**src/rtl/uart_word_rx.sv**
```systemverilog
// uart_word_rx: UART receiver and 16-bit word assembler for the display path.
//   The 8N1 receiver rebuilds bytes and pairs them (low byte first) into o_word.
//   o_word feeds the 7-segment NUM input. It holds its value until the next
//   complete pair arrives.
//   If a low byte waits more than TIMEOUT_BITS idle bit-times, it is dropped.
//   The next byte is then taken as a new low byte.
// Build option: define UART_WORD_RX_PARITY_EN to receive 8E1 frames (even parity checked).
// Ports:
//   i_clk          system clock, all logic on posedge
//   i_rst_n        asynchronous active-low reset
//   i_rx           serial input, idle high, asynchronous to i_clk
//   o_word[15:0]   last assembled word {high, low}
//   o_word_valid   1-cycle pulse when o_word updates
//   o_byte[7:0]    last received byte
//   o_byte_valid   1-cycle pulse when o_byte updates
//   o_frame_err    1-cycle pulse: bad stop (or parity), byte discarded
//   o_busy         high while the receive FSM is not idle
//
// state   | meaning
// IDLE    | line idle, waiting for a low level on the synchronised input
// START   | confirming the start bit at mid-bit
// DATA    | sampling 8 data bits, LSB first
// PARITY  | sampling the even-parity bit (parity build only)
// STOP    | sampling the stop bit, accepting or rejecting the byte

module uart_word_rx #(
    parameter int CLK_FREQ     = 50_000_000,
    parameter int BAUD         = 115200,
    parameter int TIMEOUT_BITS = 32
) (
    input  logic        i_clk,
    input  logic        i_rst_n,
    input  logic        i_rx,
    output logic [15:0] o_word,
    output logic        o_word_valid,
    output logic [7:0]  o_byte,
    output logic        o_byte_valid,
    output logic        o_frame_err,
    output logic        o_busy
);

    localparam int CPB     = CLK_FREQ / BAUD;
    localparam int HALF    = CPB / 2;
    localparam int TO_TERM = TIMEOUT_BITS * CPB;
    localparam int CW      = $clog2(CPB) + 1;
    localparam int TW      = $clog2(TO_TERM) + 1;
    localparam int BW      = $clog2(8) + 1;

    typedef enum logic [2:0] {
        S_IDLE,
        S_START,
        S_DATA,
`ifdef UART_WORD_RX_PARITY_EN
        S_PARITY,
`endif
        S_STOP
    } state_t;

    state_t          r_state;
    state_t          w_state_nxt;
    logic            r_rx_meta;
    logic            r_rx_s;
    logic            r_armed;
    logic [CW-1:0]   r_clk_cnt;
    logic [BW-1:0]   r_bit_cnt;
    logic [TW-1:0]   r_to_cnt;
    logic [7:0]      r_shift;
    logic [7:0]      r_low;
    logic            r_ptr_high;
    logic            w_cnt_clr;
    logic            w_sample;
    logic            w_stop_ok;
    logic            w_stop_bad;
    logic            w_par_bad;
`ifdef UART_WORD_RX_PARITY_EN
    logic            r_par_err;
    logic            w_par_sample;
    assign w_par_bad = r_par_err;
`else
    assign w_par_bad = 1'b0;
`endif

    assign o_busy = (r_state != S_IDLE);

    always_ff @(posedge i_clk or negedge i_rst_n) begin
        if (!i_rst_n) r_state <= S_IDLE;
        else          r_state <= w_state_nxt;
    end

    always_comb begin
        w_state_nxt = r_state;
        w_cnt_clr   = 1'b0;
        w_sample    = 1'b0;
        w_stop_ok   = 1'b0;
        w_stop_bad  = 1'b0;
`ifdef UART_WORD_RX_PARITY_EN
        w_par_sample = 1'b0;
`endif
        case (r_state)
            S_IDLE: begin
                // r_armed blocks re-entry while a break is still holding the line low
                if (!r_rx_s && r_armed) begin
                    w_state_nxt = S_START;
                    w_cnt_clr   = 1'b1;
                end
            end
            S_START: begin
                if (r_clk_cnt == CW'(HALF - 1)) begin
                    w_cnt_clr   = 1'b1;
                    w_state_nxt = r_rx_s ? S_IDLE : S_DATA;
                end
            end
            S_DATA: begin
                if (r_clk_cnt == CW'(CPB - 1)) begin
                    w_cnt_clr = 1'b1;
                    w_sample  = 1'b1;
                    if (r_bit_cnt == BW'(7)) begin
`ifdef UART_WORD_RX_PARITY_EN
                        w_state_nxt = S_PARITY;
`else
                        w_state_nxt = S_STOP;
`endif
                    end
                end
            end
`ifdef UART_WORD_RX_PARITY_EN
            S_PARITY: begin
                if (r_clk_cnt == CW'(CPB - 1)) begin
                    w_cnt_clr    = 1'b1;
                    w_par_sample = 1'b1;
                    w_state_nxt  = S_STOP;
                end
            end
`endif
            S_STOP: begin
                if (r_clk_cnt == CW'(CPB - 1)) begin
                    w_cnt_clr   = 1'b1;
                    w_state_nxt = S_IDLE;
                    if (r_rx_s && !w_par_bad) w_stop_ok  = 1'b1;
                    else                      w_stop_bad = 1'b1;
                end
            end
            default: w_state_nxt = S_IDLE;
        endcase
    end

    always_ff @(posedge i_clk or negedge i_rst_n) begin
        if (!i_rst_n) begin
            r_rx_meta    <= 1'b1;
            r_rx_s       <= 1'b1;
            r_armed      <= 1'b1;
            r_clk_cnt    <= '0;
            r_bit_cnt    <= '0;
            r_to_cnt     <= '0;
            r_shift      <= '0;
            r_low        <= '0;
            r_ptr_high   <= 1'b0;
            o_word       <= '0;
            o_word_valid <= 1'b0;
            o_byte       <= '0;
            o_byte_valid <= 1'b0;
            o_frame_err  <= 1'b0;
`ifdef UART_WORD_RX_PARITY_EN
            r_par_err    <= 1'b0;
`endif
        end else begin
            r_rx_meta    <= i_rx;
            r_rx_s       <= r_rx_meta;
            o_word_valid <= 1'b0;
            o_byte_valid <= 1'b0;
            o_frame_err  <= 1'b0;

            if (w_cnt_clr)               r_clk_cnt <= '0;
            else if (r_state != S_IDLE)  r_clk_cnt <= r_clk_cnt + 1'b1;

            if (r_state == S_IDLE)       r_bit_cnt <= '0;
            else if (w_sample)           r_bit_cnt <= r_bit_cnt + 1'b1;

            if (w_sample) r_shift <= {r_rx_s, r_shift[7:1]};

`ifdef UART_WORD_RX_PARITY_EN
            if (r_state == S_IDLE)  r_par_err <= 1'b0;
            else if (w_par_sample)  r_par_err <= ^{r_shift, r_rx_s};
`endif

            if (w_stop_bad && !r_rx_s) r_armed <= 1'b0;
            else if (r_rx_s)           r_armed <= 1'b1;

            // Timeout and byte acceptance are exclusive: one needs IDLE, the other STOP
            if (r_ptr_high && r_state == S_IDLE) begin
                if (r_to_cnt == TW'(TO_TERM - 1)) begin
                    r_to_cnt   <= '0;
                    r_ptr_high <= 1'b0;
                end else begin
                    r_to_cnt <= r_to_cnt + 1'b1;
                end
            end else begin
                r_to_cnt <= '0;
            end

            if (w_stop_ok) begin
                o_byte       <= r_shift;
                o_byte_valid <= 1'b1;
                if (r_ptr_high) begin
                    o_word       <= {r_shift, r_low};
                    o_word_valid <= 1'b1;
                    r_ptr_high   <= 1'b0;
                end else begin
                    r_low      <= r_shift;
                    r_ptr_high <= 1'b1;
                end
            end else if (w_stop_bad) begin
                o_frame_err <= 1'b1;
                r_ptr_high  <= 1'b0;
            end
        end
    end

endmodule
```
**config.mk**
```make
export PLATFORM = ihp-sg13g2
export DESIGN_NAME = uart_word_rx
export DESIGN_NICKNAME = d
export VERILOG_FILES = /design/src/rtl/uart_word_rx.sv
export SDC_FILE = /design/constraint.sdc
export NUM_CORES = 1
export LEC_CHECK = 0
export BUFFER_PORTS_ARGS = -buffer_cell sg13g2_buf_4
export CAP_MARGIN = 20
export CORE_MARGIN = 17
export CORE_UTILIZATION = 35
export DETAILED_ROUTE_END_ITERATION = 16
export GPL_ROUTABILITY_DRIVEN = 1
export PLACE_DENSITY = 0.6
export SETUP_SLACK_MARGIN = 0.15
export SLEW_MARGIN = 20
export SYNTH_ARGS = -nofsm -noshare
export SYNTH_HDL_FRONTEND = slang
export SYNTH_SLANG_ARGS = --single-unit
export TNS_END_PERCENT = 1
```
**constraint.sdc**
```tcl
create_clock -name i_clk -period 1.5 [get_ports i_clk]
set_clock_uncertainty 0.05 [all_clocks]
set_input_delay 0.375 -clock i_clk [delete_from_list [all_inputs] [get_ports i_clk]]
set_output_delay 0.375 -clock i_clk [all_outputs]
set_load 0.03 [all_outputs]
```
==> results.md, run 1 <==
- Outcome: complete, but fails checks
- Failing checks: max-fanout violations
- Clk slew on worst S/H paths: 0.04 ns
- CP cell instances: nor2b_2 -> nand4_1 -> buf_2 -> or4_2 -> buf_4 -> mux2_1
- WL per Instance: 25.90 microns
- Detailed Routing Iterations Pass 1: 4
- Hold Fails Final Rpt: 0
- Final Cycle Share: 87.65%
- WL Metal2: 5280 microns
- WS Path Type: reg2reg
- R2r worst-path depth: 6
- CTS tree: built
- Synth unique cells: 33
- RSZ-0062 raised after global routing: true
- Fin crit period: 1.315 ns
- Fmax: 760.6 MHz
- Worst Hold End: r_rx_meta$_DFF_PN1_
- Metal3 usage: 8.477%
- Synth Cell Area: 6374 sq um
- Placed cell areas: 6985 sq um
- Mux contribution to synthesized area: 11.67%
- Main combinational cell family by area after synthesis: simple AND/OR/NAND/NOR gates
- Layout cell share with drive strength beyond 1: 18.93%
- TritonCTS buffer count: 17
- GP Congestion: 0.4522
- TNS Setup: 0 ns
- IO Pins: 31
- ANT nets after route: 0
- Well tap count: 0
- Row Count: 35
- Clock Path Buffers: 2
- Grt Metal4 use: 0%
- Peak VDD IR: 9.853 mV
- Starting Density: 35.85%
- Hold Path Cell Cnt: 2
- Setup crit end kind: register
- Reg-to-Reg Start: r_clk_cnt[0]$_DFFE_PN0P_
- Startpoint types: register
- R2R Setup Slk: 0.19 ns
- Seq/Total Area, Yosys: 59.95%
- Layout area overhead: 18.47%
- Post-synthesis cell count: 302
- Global-route wire length before repair: 16600 microns
- HP Class: in2reg
- Setup WS pre-CTS: 0.05993 ns
- Final Setup Violations: 0
- Via count: 2420
- Initial antenna violation count: 0
- Die height: 169.0 microns
- Post-synthesis xor/xnor area fraction: 3.416%
- Mean area per synthesized cell: 21.11 sq um
- Total core area: 17780 sq um
- Routed length on Metal4: 91 microns
- Worst setup margin: 0.1852 ns
- Die area: 28540 sq um
- Clock H-tree levels: 4
- DPL Wire Length: 7408 microns
- GRT overflow: 0
- Mapped Nets: 305
- Max-slew violations: 0
- Top delay family on crit path: simple AND/OR/NAND/NOR gates
- Slowest CP cell: or4_2
- Worst Path Buf+Inv: 2
- Worst path max stage delay: 0.25 ns
- Vias in the first global route: 2618
- Total wire length: 10130 microns
- Synthesis Warnings: 1
- Antenna Cells: 0
- GRT Util Overall: 5.128%
- Die W: 169.0 microns
- Metal3 WL post-DR: 4756 microns
- Initial DRC count: 105
- Leakage: 682.4 nW
- Number of I/O port buffers: 30
- Worst slew margin: 87.39%
- Design area: 7552 sq um
- Worst slew pin tran: 0.3162 ns
- HP Start: i_rx
- #FFs+latches synth: 78
- Root buffer cell: buf_4
- NumNets Final: 381
- DRC: 0
- Max-fanout violation count: 1
- WP data arrival: 1.49 ns
- Total power: 0.004729 W
- Largest net degree at the start of global routing: 17
- DR vias/cell: 6.189
- Hold-fix buffers, CTS: 0
- GRT busiest layer: Metal2
- Pwr dens: 626.3 nW/um^2
- Compound-Gate Fraction of Synth Area: 5.607%
- CTS Sinks: 78
- # fillers: 1055
- Critical path required time: 1.67 ns
- Grt Metal2 use: 12.48%
- CP max FO: 6
- Worst-Skew Late Latency: 0.34 ns
- Simple-Gate Fraction of Synth Area: 16.45%
- Max-cap violations: 0
- Reg2Reg Capture Point: r_low[1]$_DFFE_PN0P_
==> cells by family (layout without fill, tap and decap cells) <==
| kind of cell | count (synthesis) | after routing |
|---|---|---|
| XOR/XNOR | 15 | 15 |
| AO/OA/AOI/OAI | 34 | 34 |
| multiplexers | 41 | 41 |
| flip-flops | 78 | 78 |
| buffers and inverters | 25 | 114 |
| AND/OR/NAND/NOR | 109 | 109 |
==> worst max-delay path by stage <==
| stage | from | endpoint | depth (start not counted) |
|---|---|---|---|
| 3_3_place_gp | r_clk_cnt[7]$_DFFE_PN0P_ | o_word[14]$_DFFE_PN0P_ | 5 |
| 3_5_place_dp | r_clk_cnt[4]$_DFFE_PN0P_ | o_word[13]$_DFFE_PN0P_ | 5 |
| 2_1_floorplan | r_clk_cnt[5]$_DFFE_PN0P_ | o_word[10]$_DFFE_PN0P_ | 6 |
| 4_1_cts | r_state[0]$_DFFE_PN0P_ | o_busy | 3 |
| 5_1_grt | r_state[0]$_DFFE_PN0P_ | o_busy | 3 |
| 6_report | r_clk_cnt[0]$_DFFE_PN0P_ | r_low[1]$_DFFE_PN0P_ | 6 |
==> synth_stat cells <==
| cell | n | area (sq um) |
|---|---|---|
| a21oi_1 | 3 | 27.22 |
| nand4_1 | 12 | 130.6 |
| inv_1 | 13 | 70.76 |
| xnor2_1 | 10 | 145.2 |
| nor2b_2 | 1 | 12.70 |
| o21ai_1 | 20 | 181.4 |
| nand2_1 | 15 | 108.9 |
| nand2b_1 | 2 | 18.14 |
| or3_1 | 7 | 88.91 |
| nor2b_1 | 3 | 27.22 |
| a21o_1 | 2 | 25.40 |
| buf_8 | 1 | 23.59 |
| buf_1 | 8 | 58.06 |
| nand3b_1 | 3 | 38.10 |
| nor3_2 | 1 | 16.33 |
| nor4_2 | 1 | 21.77 |
| nand3_1 | 9 | 81.65 |
| buf_2 | 2 | 18.14 |
| or2_1 | 4 | 36.29 |
| nor4_1 | 4 | 43.55 |
| dfrbpq_1 | 78 | 3821 |
| nor3_1 | 9 | 81.65 |
| mux2_1 | 41 | 743.9 |
| and4_1 | 1 | 14.52 |
| nor2_1 | 22 | 159.7 |
| xor2_1 | 5 | 72.58 |
| a221oi_1 | 7 | 101.6 |
| nor2_2 | 2 | 21.77 |
| and3_1 | 2 | 25.40 |
| buf_4 | 1 | 14.52 |
| and2_1 | 7 | 63.50 |
| or4_1 | 4 | 58.06 |
| a22oi_1 | 2 | 21.70 |
==> metrics by stage <==
stage          util [%]  hold slack (ns)  std cells
4_1_cts           42.24          0.09276        389
3_5_place_dp      39.29           0.1342        355
5_1_grt           42.47          0.09630        391
3_3_place_gp      39.29           0.1353        355
6_report          42.47           0.1088        391
2_1_floorplan         -           0.1336        302
==> placed cells by master (no fill, tap or decap), types with 12 or more instances in the layout <==
master / n
buf_1: 38
o21ai_1: 20
dfrbpq_1: 74
nand4_1: 12
nor2_1: 22
mux2_1: 41
buf_8: 16
inv_1: 14
nand2_1: 15
buf_4: 37
==> state kept, by name (all words and copies together), names as in the netlist <==
name and flops:
o_word 16, r_to_cnt 15, r_clk_cnt 10, o_byte 8
r_low 8, r_shift 8, r_bit_cnt 4, r_state 2
o_byte_valid 1, o_frame_err 1, o_word_valid 1, r_armed 1
r_ptr_high 1, r_rx_meta 1, r_rx_s 1
==> where the power goes <==
group          total (W)  internal (W)  switching (W)
Sequential       0.00298       0.00291      0.0000690
Combinational   0.000275      0.000120       0.000156
Clock            0.00147      0.000905       0.000569
==> what timing repair did <==
item | in CTS | in global routing
pin swaps | 2 | 2
endpoints found under the setup margin | 24 | 28
gates resized for setup | 3 | 4
endpoints found under the hold margin | 0 | 0
setup buffers | 2 | 2
==> area by class of cell <==
cell class | count | area [sq um] | area share [%]
clock buffer | 30 | 486.3 | 6.439
timing repair buffer | 69 | 776.6 | 10.28
inverter | 13 | 72.58 | 0.9611
sequential | 78 | 3828 | 50.70
multi-input combinational | 199 | 2377 | 31.48
clock inverter | 2 | 10.89 | 0.1442
==> layer usage <==
metal | vias to the layer above | share of wire, %
Metal2 | 1094 | 52
Metal5 | - | 0
Metal3 | 24 | 47
Metal4 | 0 | 0.90
Metal1 | 1302 | -
Note: power is estimated with default switching activity, not from simulation.
==> inputs of run 2 (changes only) <==
--- a/config.mk
+++ b/config.mk
@@ -5,13 +5,11 @@
 export SDC_FILE = /design/constraint.sdc
 export NUM_CORES = 1
 export LEC_CHECK = 0
-export BUFFER_PORTS_ARGS = -buffer_cell sg13g2_buf_4
-export CAP_MARGIN = 20
+export BUFFER_PORTS_ARGS = -buffer_cell sg13g2_buf_2
 export CORE_MARGIN = 17
 export CORE_UTILIZATION = 35
 export DETAILED_ROUTE_END_ITERATION = 16
 export GPL_ROUTABILITY_DRIVEN = 1
-export PLACE_DENSITY = 0.6
 export SETUP_SLACK_MARGIN = 0.15
 export SLEW_MARGIN = 20
 export SYNTH_ARGS = -nofsm -noshare
==> run 2 against run 1 <==
  * The flow still finishes with violations (max-fanout violations)
  * First-iteration DRC count rose by 56%
  * Utilization fell by 1.1 points
  * Global-route usage fell by 0.22 points
  * Wire length fell by 2.9%
  * Via count rose by 2.0%
  * Largest cell class unchanged
  * Largest power group unchanged
  * Highest routed layer is now Metal5
==> results.md, run 2 (synthesized netlist as in run 1, its figures left out) <==
- Outcome: complete, but fails checks
- Failing checks: max-fanout violations
- Max-slew violations: 0 (unchanged)
- Setup WS pre-CTS: 0.1366 ns (+0.07671 ns)
- Total power: 0.004708 W (-0.44%)
- Layout cell share with drive strength beyond 1: 18.09% (-0.84 points)
- Layout area overhead: 15.37%
- CP cell instances: nor2b_2 -> nand4_1 -> buf_2 -> or4_2 -> mux2_1
- Fin Hold WS: 0.09798 ns (-0.01079 ns)
- DR vias/cell: 6.377 (+3.0%)
- Largest register FFs: 16 (unchanged)
- Final Setup Violations: 0 (unchanged)
- RSZ-0062 raised after global routing: true
- DRC: 0 (unchanged)
- GP Congestion: 0.4469 (-1.2%)
- WL per Instance: 25.42 microns (-1.9%)
- CP Depth: 5 (-1)
- Critical path required time: 1.66 ns (about the same)
- DPL Wire Length: 7135 microns (-3.7%)
- Via count: 2468 (+2.0%)
- CTS tree: built
- TritonCTS buffer count: 17 (unchanged)
- Worst path max stage delay: 0.33 ns (+0.08 ns)
- Fmax: 749.7 MHz (-1.4%)
- NumNets Final: 377 (-1.0%)
- HP Class: in2reg
- Leakage: 694.0 nW (+1.7%)
- TNS Setup: 0 ns (unchanged)
- Most frequent cells in the layout: 73 x dfrbpq_1, 41 x mux2_1, 39 x buf_1
- Worst slew pin tran: 0.3512 ns (+0.03499 ns)
- Die height: 169.0 microns (unchanged)
- Vias in the first global route: 2491 (-4.9%)
- Top reg by flops: o_word
- GRT overflow: 0 (unchanged)
- Clock H-tree levels: 4 (unchanged)
- Regs by FF count: o_word: 16 flops, r_to_cnt: 15 flops, r_clk_cnt: 10 flops
- Setup crit end kind: register
- Slowest CP cell: or4_2
- Clock Path Buffers: 2 (unchanged)
- Die area: 28540 sq um (unchanged)
- Worst Path Buf+Inv: 1 (-1)
- Startpoint types: register
- GRT Util Overall: 4.905% (-0.22 points)
- IO Pins: 31 (unchanged)
- Top delay family on crit path: simple AND/OR/NAND/NOR gates
- Worst setup margin: 0.1661 ns (-0.01913 ns)
- WS Path Type: reg2reg
- Die W: 169.0 microns (unchanged)
- Pwr dens: 640.3 nW/um^2 (+2.2%)
- Root buffer cell: buf_4
- Hold Path Cell Cnt: 2 (unchanged)
- Peak VDD IR: 6.372 mV (-35%)
- Initial antenna violation count: 0 (unchanged)
- Total wire length: 9837 microns (-2.9%)
- Total core area: 17780 sq um (unchanged)
- CP max FO: 8 (+2)
- Final Util: 41.36% (-1.1 points)
- Detailed Routing Iterations Pass 1: 4 (unchanged)
- Fin crit period: 1.334 ns (+0.01913 ns)
- Worst-Skew Late Latency: 0.33 ns (about the same)
- Largest net degree at the start of global routing: 17 (unchanged)
- Final Cycle Share: 88.93% (+1.3 points)
- Antenna Cells: 0 (unchanged)
- Row Count: 35 (unchanged)
- Initial DRC count: 164 (+56%)
- Hold Fails Final Rpt: 0 (unchanged)
- Well tap count: 0 (unchanged)
- CTS Sinks: 78 (unchanged)
- Global-route wire length before repair: 15800 microns (-4.9%)
- R2r worst-path depth: 5 (-1)
- Clk slew on worst S/H paths: 0.03 ns (about the same)
- WP data arrival: 1.50 ns (about the same)
- Number of I/O port buffers: 30 (unchanged)
- Worst slew margin: 85.99% (-1.4 points)
- Most common cell after layout, fill and taps aside: dfrbpq_1
- ANT nets after route: 0 (unchanged)
- Max-fanout violation count: 1 (unchanged)
- Starting Density: 35.85% (unchanged)
- Max-cap violations: 0 (unchanged)
-- run 2: area by class of cell --
class                           instances  area [sq um]
Multi-Input combinational cell        199          2379
Clock inverter                          2         10.89
Timing Repair Buffer                   65         577.0
Inverter                               13         70.76
Clock buffer                           30         486.3
Sequential cell                        78          3830
Fill cell                            1054         10430
-- run 2: worst paths after layout --
check	slack [ns]	from	to
max in group asynchronous	0.79	i_rst_n	o_byte[5]$_DFFE_PN0P_
setup reg to reg	0.17	r_clk_cnt[5]$_DFFE_PN0P_	r_low[3]$_DFFE_PN0P_
hold reg to reg	0.15	r_rx_meta$_DFF_PN1_	r_rx_s$_DFF_PN1_
hold / removal	0.1	i_rx	r_rx_meta$_DFF_PN1_
setup / recovery	0.17	r_clk_cnt[5]$_DFFE_PN0P_	r_low[3]$_DFFE_PN0P_
min in group asynchronous	0.26	i_rst_n	o_word[3]$_DFFE_PN0P_
-- run 2: per-layer routing --
| metal | wire [microns] | global-route usage (%) | vias up |
|---|---|---|---|
| Metal2 | 5052 | 11.95 | 1126 |
| Metal4 | 148 | 0 | 2 |
| Metal3 | 4626 | 8.098 | 43 |
| Metal1 | - | - | 1297 |
| Metal5 | 9 | 0 | - |
-- run 2: worst reg2reg max path, delay by kind of cell (launching register included) --
family | cells | stage delay (ns)
AND/OR/NAND/NOR | 3 | 0.65
multiplexers | 1 | 0.17
buffers and inverters | 1 | 0.15
flip-flops | 1 | 0.20
-- run 2: power by group --
group          total, W  switching, W  internal (W)
logic          0.000270      0.000162      0.000108
registers       0.00298     0.0000624       0.00291
clock network   0.00146      0.000558      0.000904
-- run 2: what timing repair did --
action | in CTS | in global routing
gates resized for setup | 0 | 7
hold buffers | 0 | 0
pin swaps | 1 | 3
endpoints found under the setup margin | 16 | 45
gates cloned | 0 | 0
setup buffers | 1 | 3
-- run 2: stage by stage --
| step | area, sq um | instances |
|---|---|---|
| after floorplan | 6387 | 302 |
| final | 7354 | 387 |
| after global routing | 7354 | 387 |
| after CTS | 7316 | 384 |
| after global placement | 6811 | 351 |
| after detailed placement | 6811 | 351 |
==> inputs of run 3 (changes only) <==
--- a/config.mk
+++ b/config.mk
@@ -5,7 +5,7 @@
 export SDC_FILE = /design/constraint.sdc
 export NUM_CORES = 1
 export LEC_CHECK = 0
-export BUFFER_PORTS_ARGS = -buffer_cell sg13g2_buf_2
+export BUFFER_PORTS_ARGS = -buffer_cell sg13g2_buf_4
 export CORE_MARGIN = 17
 export CORE_UTILIZATION = 35
 export DETAILED_ROUTE_END_ITERATION = 16
==> run 3 against run 2 <==
  * The flow still finishes with violations (max-fanout violations)
  * Final area grew 2.0%
  * Non-clock buffer count grew 1
  * Wire length grew 2.0%
  * Clock power is essentially flat
  * Register-to-register slack lost 0.02 ns
  * Flip-flop and latch count is the same
  * Clock-buffer cell count is the same
  * Critical endpoint is now r_low[5]$_DFFE_PN0P_
  * Largest cell class unchanged
==> results.md, run 3 (synthesized netlist as in run 1, its figures left out) <==
- Worst path max stage delay: 0.33 ns (about the same)
- DR vias/cell: 6.366 (-0.18%)
- Layout area overhead: 17.73%
- Grt Metal4 use: 0.04793% (+0.048 points)
- Max-slew violations: 0 (unchanged)
- GRT Util Overall: 5.163% (+0.26 points)
- DPL Wire Length: 7244 microns (+1.5%)
- Final Cycle Share: 90.20% (+1.3 points)
- Largest net degree at the start of global routing: 17 (unchanged)
- Combinational share of power: 5.6% (about the same)
- Clock H-tree levels: 4 (unchanged)
- DRC: 0 (unchanged)
- Max-cap violations: 0 (unchanged)
- Cell internal pwr: 0.003926 W (about the same)
- Critical path required time: 1.67 ns (about the same)
- Number of I/O port buffers: 30 (unchanged)
- Die W: 169.0 microns (unchanged)
- IO Pins: 31 (unchanged)
- Worst slew margin: 87.00% (+1.0 points)
- NumNets Final: 378 (+0.27%)
- Fmax: 739.1 MHz (-1.4%)
- Pwr dens: 629.0 nW/um^2 (-1.8%)
- Initial antenna violation count: 0 (unchanged)
- Worst-Skew Late Latency: 0.34 ns (about the same)
- Placed cell areas: 6996 sq um (+2.7%)
- CTS tree: built
- Final Setup Violations: 0 (unchanged)
- Die height: 169.0 microns (unchanged)
- Die area: 28540 sq um (unchanged)
- Most frequent cells in the layout: 75 x dfrbpq_1, 41 x mux2_1, 41 x buf_1
- Setup crit end kind: register
- Hold Fails Final Rpt: 0 (unchanged)
- Well tap count: 0 (unchanged)
- Grt Metal2 use: 13.17% (+1.2 points)
- Peak VDD IR: 6.200 mV (-2.7%)
- Initial DRC count: 158 (-3.7%)
- HP Class: in2reg
- Top reg by flops: o_word
- Regs by FF count: o_word: 16 flops, r_to_cnt: 15 flops, r_clk_cnt: 10 flops
- Antenna Cells: 0 (unchanged)
- Clock Power Share: 31.3% (+0.2 points)
- GRT overflow: 0 (unchanged)
- WS Path Type: reg2reg
- CTS Sinks: 78 (unchanged)
- Hold-fix buffers, CTS: 0 (unchanged)
- Worst slew pin tran: 0.3260 ns (-0.02513 ns)
- Root buffer cell: buf_4
- CP max FO: 8 (unchanged)
- GRT busiest layer: Metal2
- Seq. cell area: 3827 sq um (about the same)
- Total core area: 17780 sq um (unchanged)
- Most common cell after layout, fill and taps aside: dfrbpq_1
- R2R Setup Slk: 0.15 ns (-0.02 ns)
- GP Congestion: 0.4467 (about the same)
- Reg power frac: 63.1% (about the same)
- Detailed Routing Iterations Pass 1: 4 (unchanged)
- CP cell instances: nor2b_2 -> nand4_1 -> buf_1 -> or4_1 -> mux2_1
- Multi-input gate area: 2379 sq um (unchanged)
- WL per Instance: 25.87 microns (+1.8%)
- Max-fanout violation count: 1 (unchanged)
- Starting Density: 35.85% (unchanged)
- Sw Ratio: 16.81% (+0.20 points)
- R2r worst-path depth: 5 (unchanged)
- Design area: 7504 sq um (+2.0%)
- Layout cell share with drive strength beyond 1: 17.01% (-1.1 points)
- WP data arrival: 1.52 ns (+0.02 ns)
- Total power: 0.004720 W (+0.25%)
- Vias in the first global route: 2610 (+4.8%)
- Outcome: complete, but fails checks
- Row Count: 35 (unchanged)
- Fin crit period: 1.353 ns (+0.01904 ns)
- Hold Path Cell Cnt: 2 (unchanged)
- ANT nets after route: 0 (unchanged)
- RSZ-0062 raised after global routing: true
- Via count: 2470 (+0.081%)
- Global-route wire length before repair: 16620 microns (+5.2%)
- Leakage: 691.4 nW (-0.36%)
- P_sw: 0.0007934 W (+1.4%)
- Clk slew on worst S/H paths: 0.03 ns (about the same)
- TritonCTS buffer count: 17 (unchanged)
- # fillers: 1032 (-2.1%)
- Metal3 usage: 8.037% (-0.061 points)
- Clock Path Buffers: 2 (unchanged)
- Startpoint types: register
- Largest register FFs: 16 (unchanged)
- Slowest CP cell: or4_1
- Total wire length: 10040 microns (+2.0%)
- Failing checks: max-fanout violations
- TNS Setup: 0 ns (unchanged)
## run 3: metal layers
metal / wire length, microns / vias to the layer above
Metal1: - / 1292
Metal2: 5188 / 1142
Metal3: 4679 / 36
Metal4: 169 / 0
Metal5: 0 / -
## run 3: final timing paths
path	end	startpoint
max	r_low[5]$_DFFE_PN0P_	r_clk_cnt[5]$_DFFE_PN0P_
min	r_rx_meta$_DFF_PN1_	i_rx
max reg2reg	r_low[5]$_DFFE_PN0P_	r_clk_cnt[5]$_DFFE_PN0P_
min reg2reg	r_rx_s$_DFF_PN1_	r_rx_meta$_DFF_PN1_
max in group asynchronous	o_byte_valid$_DFF_PN0_	i_rst_n
min in group asynchronous	r_bit_cnt[2]$_DFFE_PN0P_	i_rst_n
## run 3: layout make-up
cell class,instances,area share [%]
Clock buffer,30,6.480
Clock inverter,2,0.1451
Inverter,13,0.9429
Multi-Input combinational cell,199,31.70
Sequential cell,78,50.99
Timing Repair Buffer,66,9.744
## run 3: critical path, delay by kind of cell, from the launching register on
kind	cells	cell delay, ns
flip-flops	1	0.22
multiplexers	1	0.18
AND/OR/NAND/NOR	3	0.63
buffers and inverters	1	0.15
## run 3: power by group through the flow
stage	combinational [W]	clock [W]	sequential (W)
after floorplan	0.000182	0	0.00299
after global placement	0.000254	0	0.00301
after detailed placement	0.000258	0	0.00301
after CTS	0.000262	0.00151	0.00298
after global routing	0.000297	0.00160	0.00299
final	0.000263	0.00148	0.00298
## run 3: what timing repair did
item	CTS	global route
pin swaps	1	0
setup endpoints to repair	2	43
endpoints found under the hold margin	0	0
gates resized for setup	0	1
setup buffers	1	0
## run 3: metrics by stage
stage	cells	setup WS, ns	hold slack, ns	utilization, %
6_report	388	0.1471	0.1037	42.20
5_1_grt	388	0.04987	0.07736	42.20
4_1_cts	388	0.1470	0.09063	42.18
3_5_place_dp	355	0.1603	0.1342	39.35
3_3_place_gp	355	0.1700	0.1353	39.35
2_1_floorplan	302	0.1356	0.1336	-
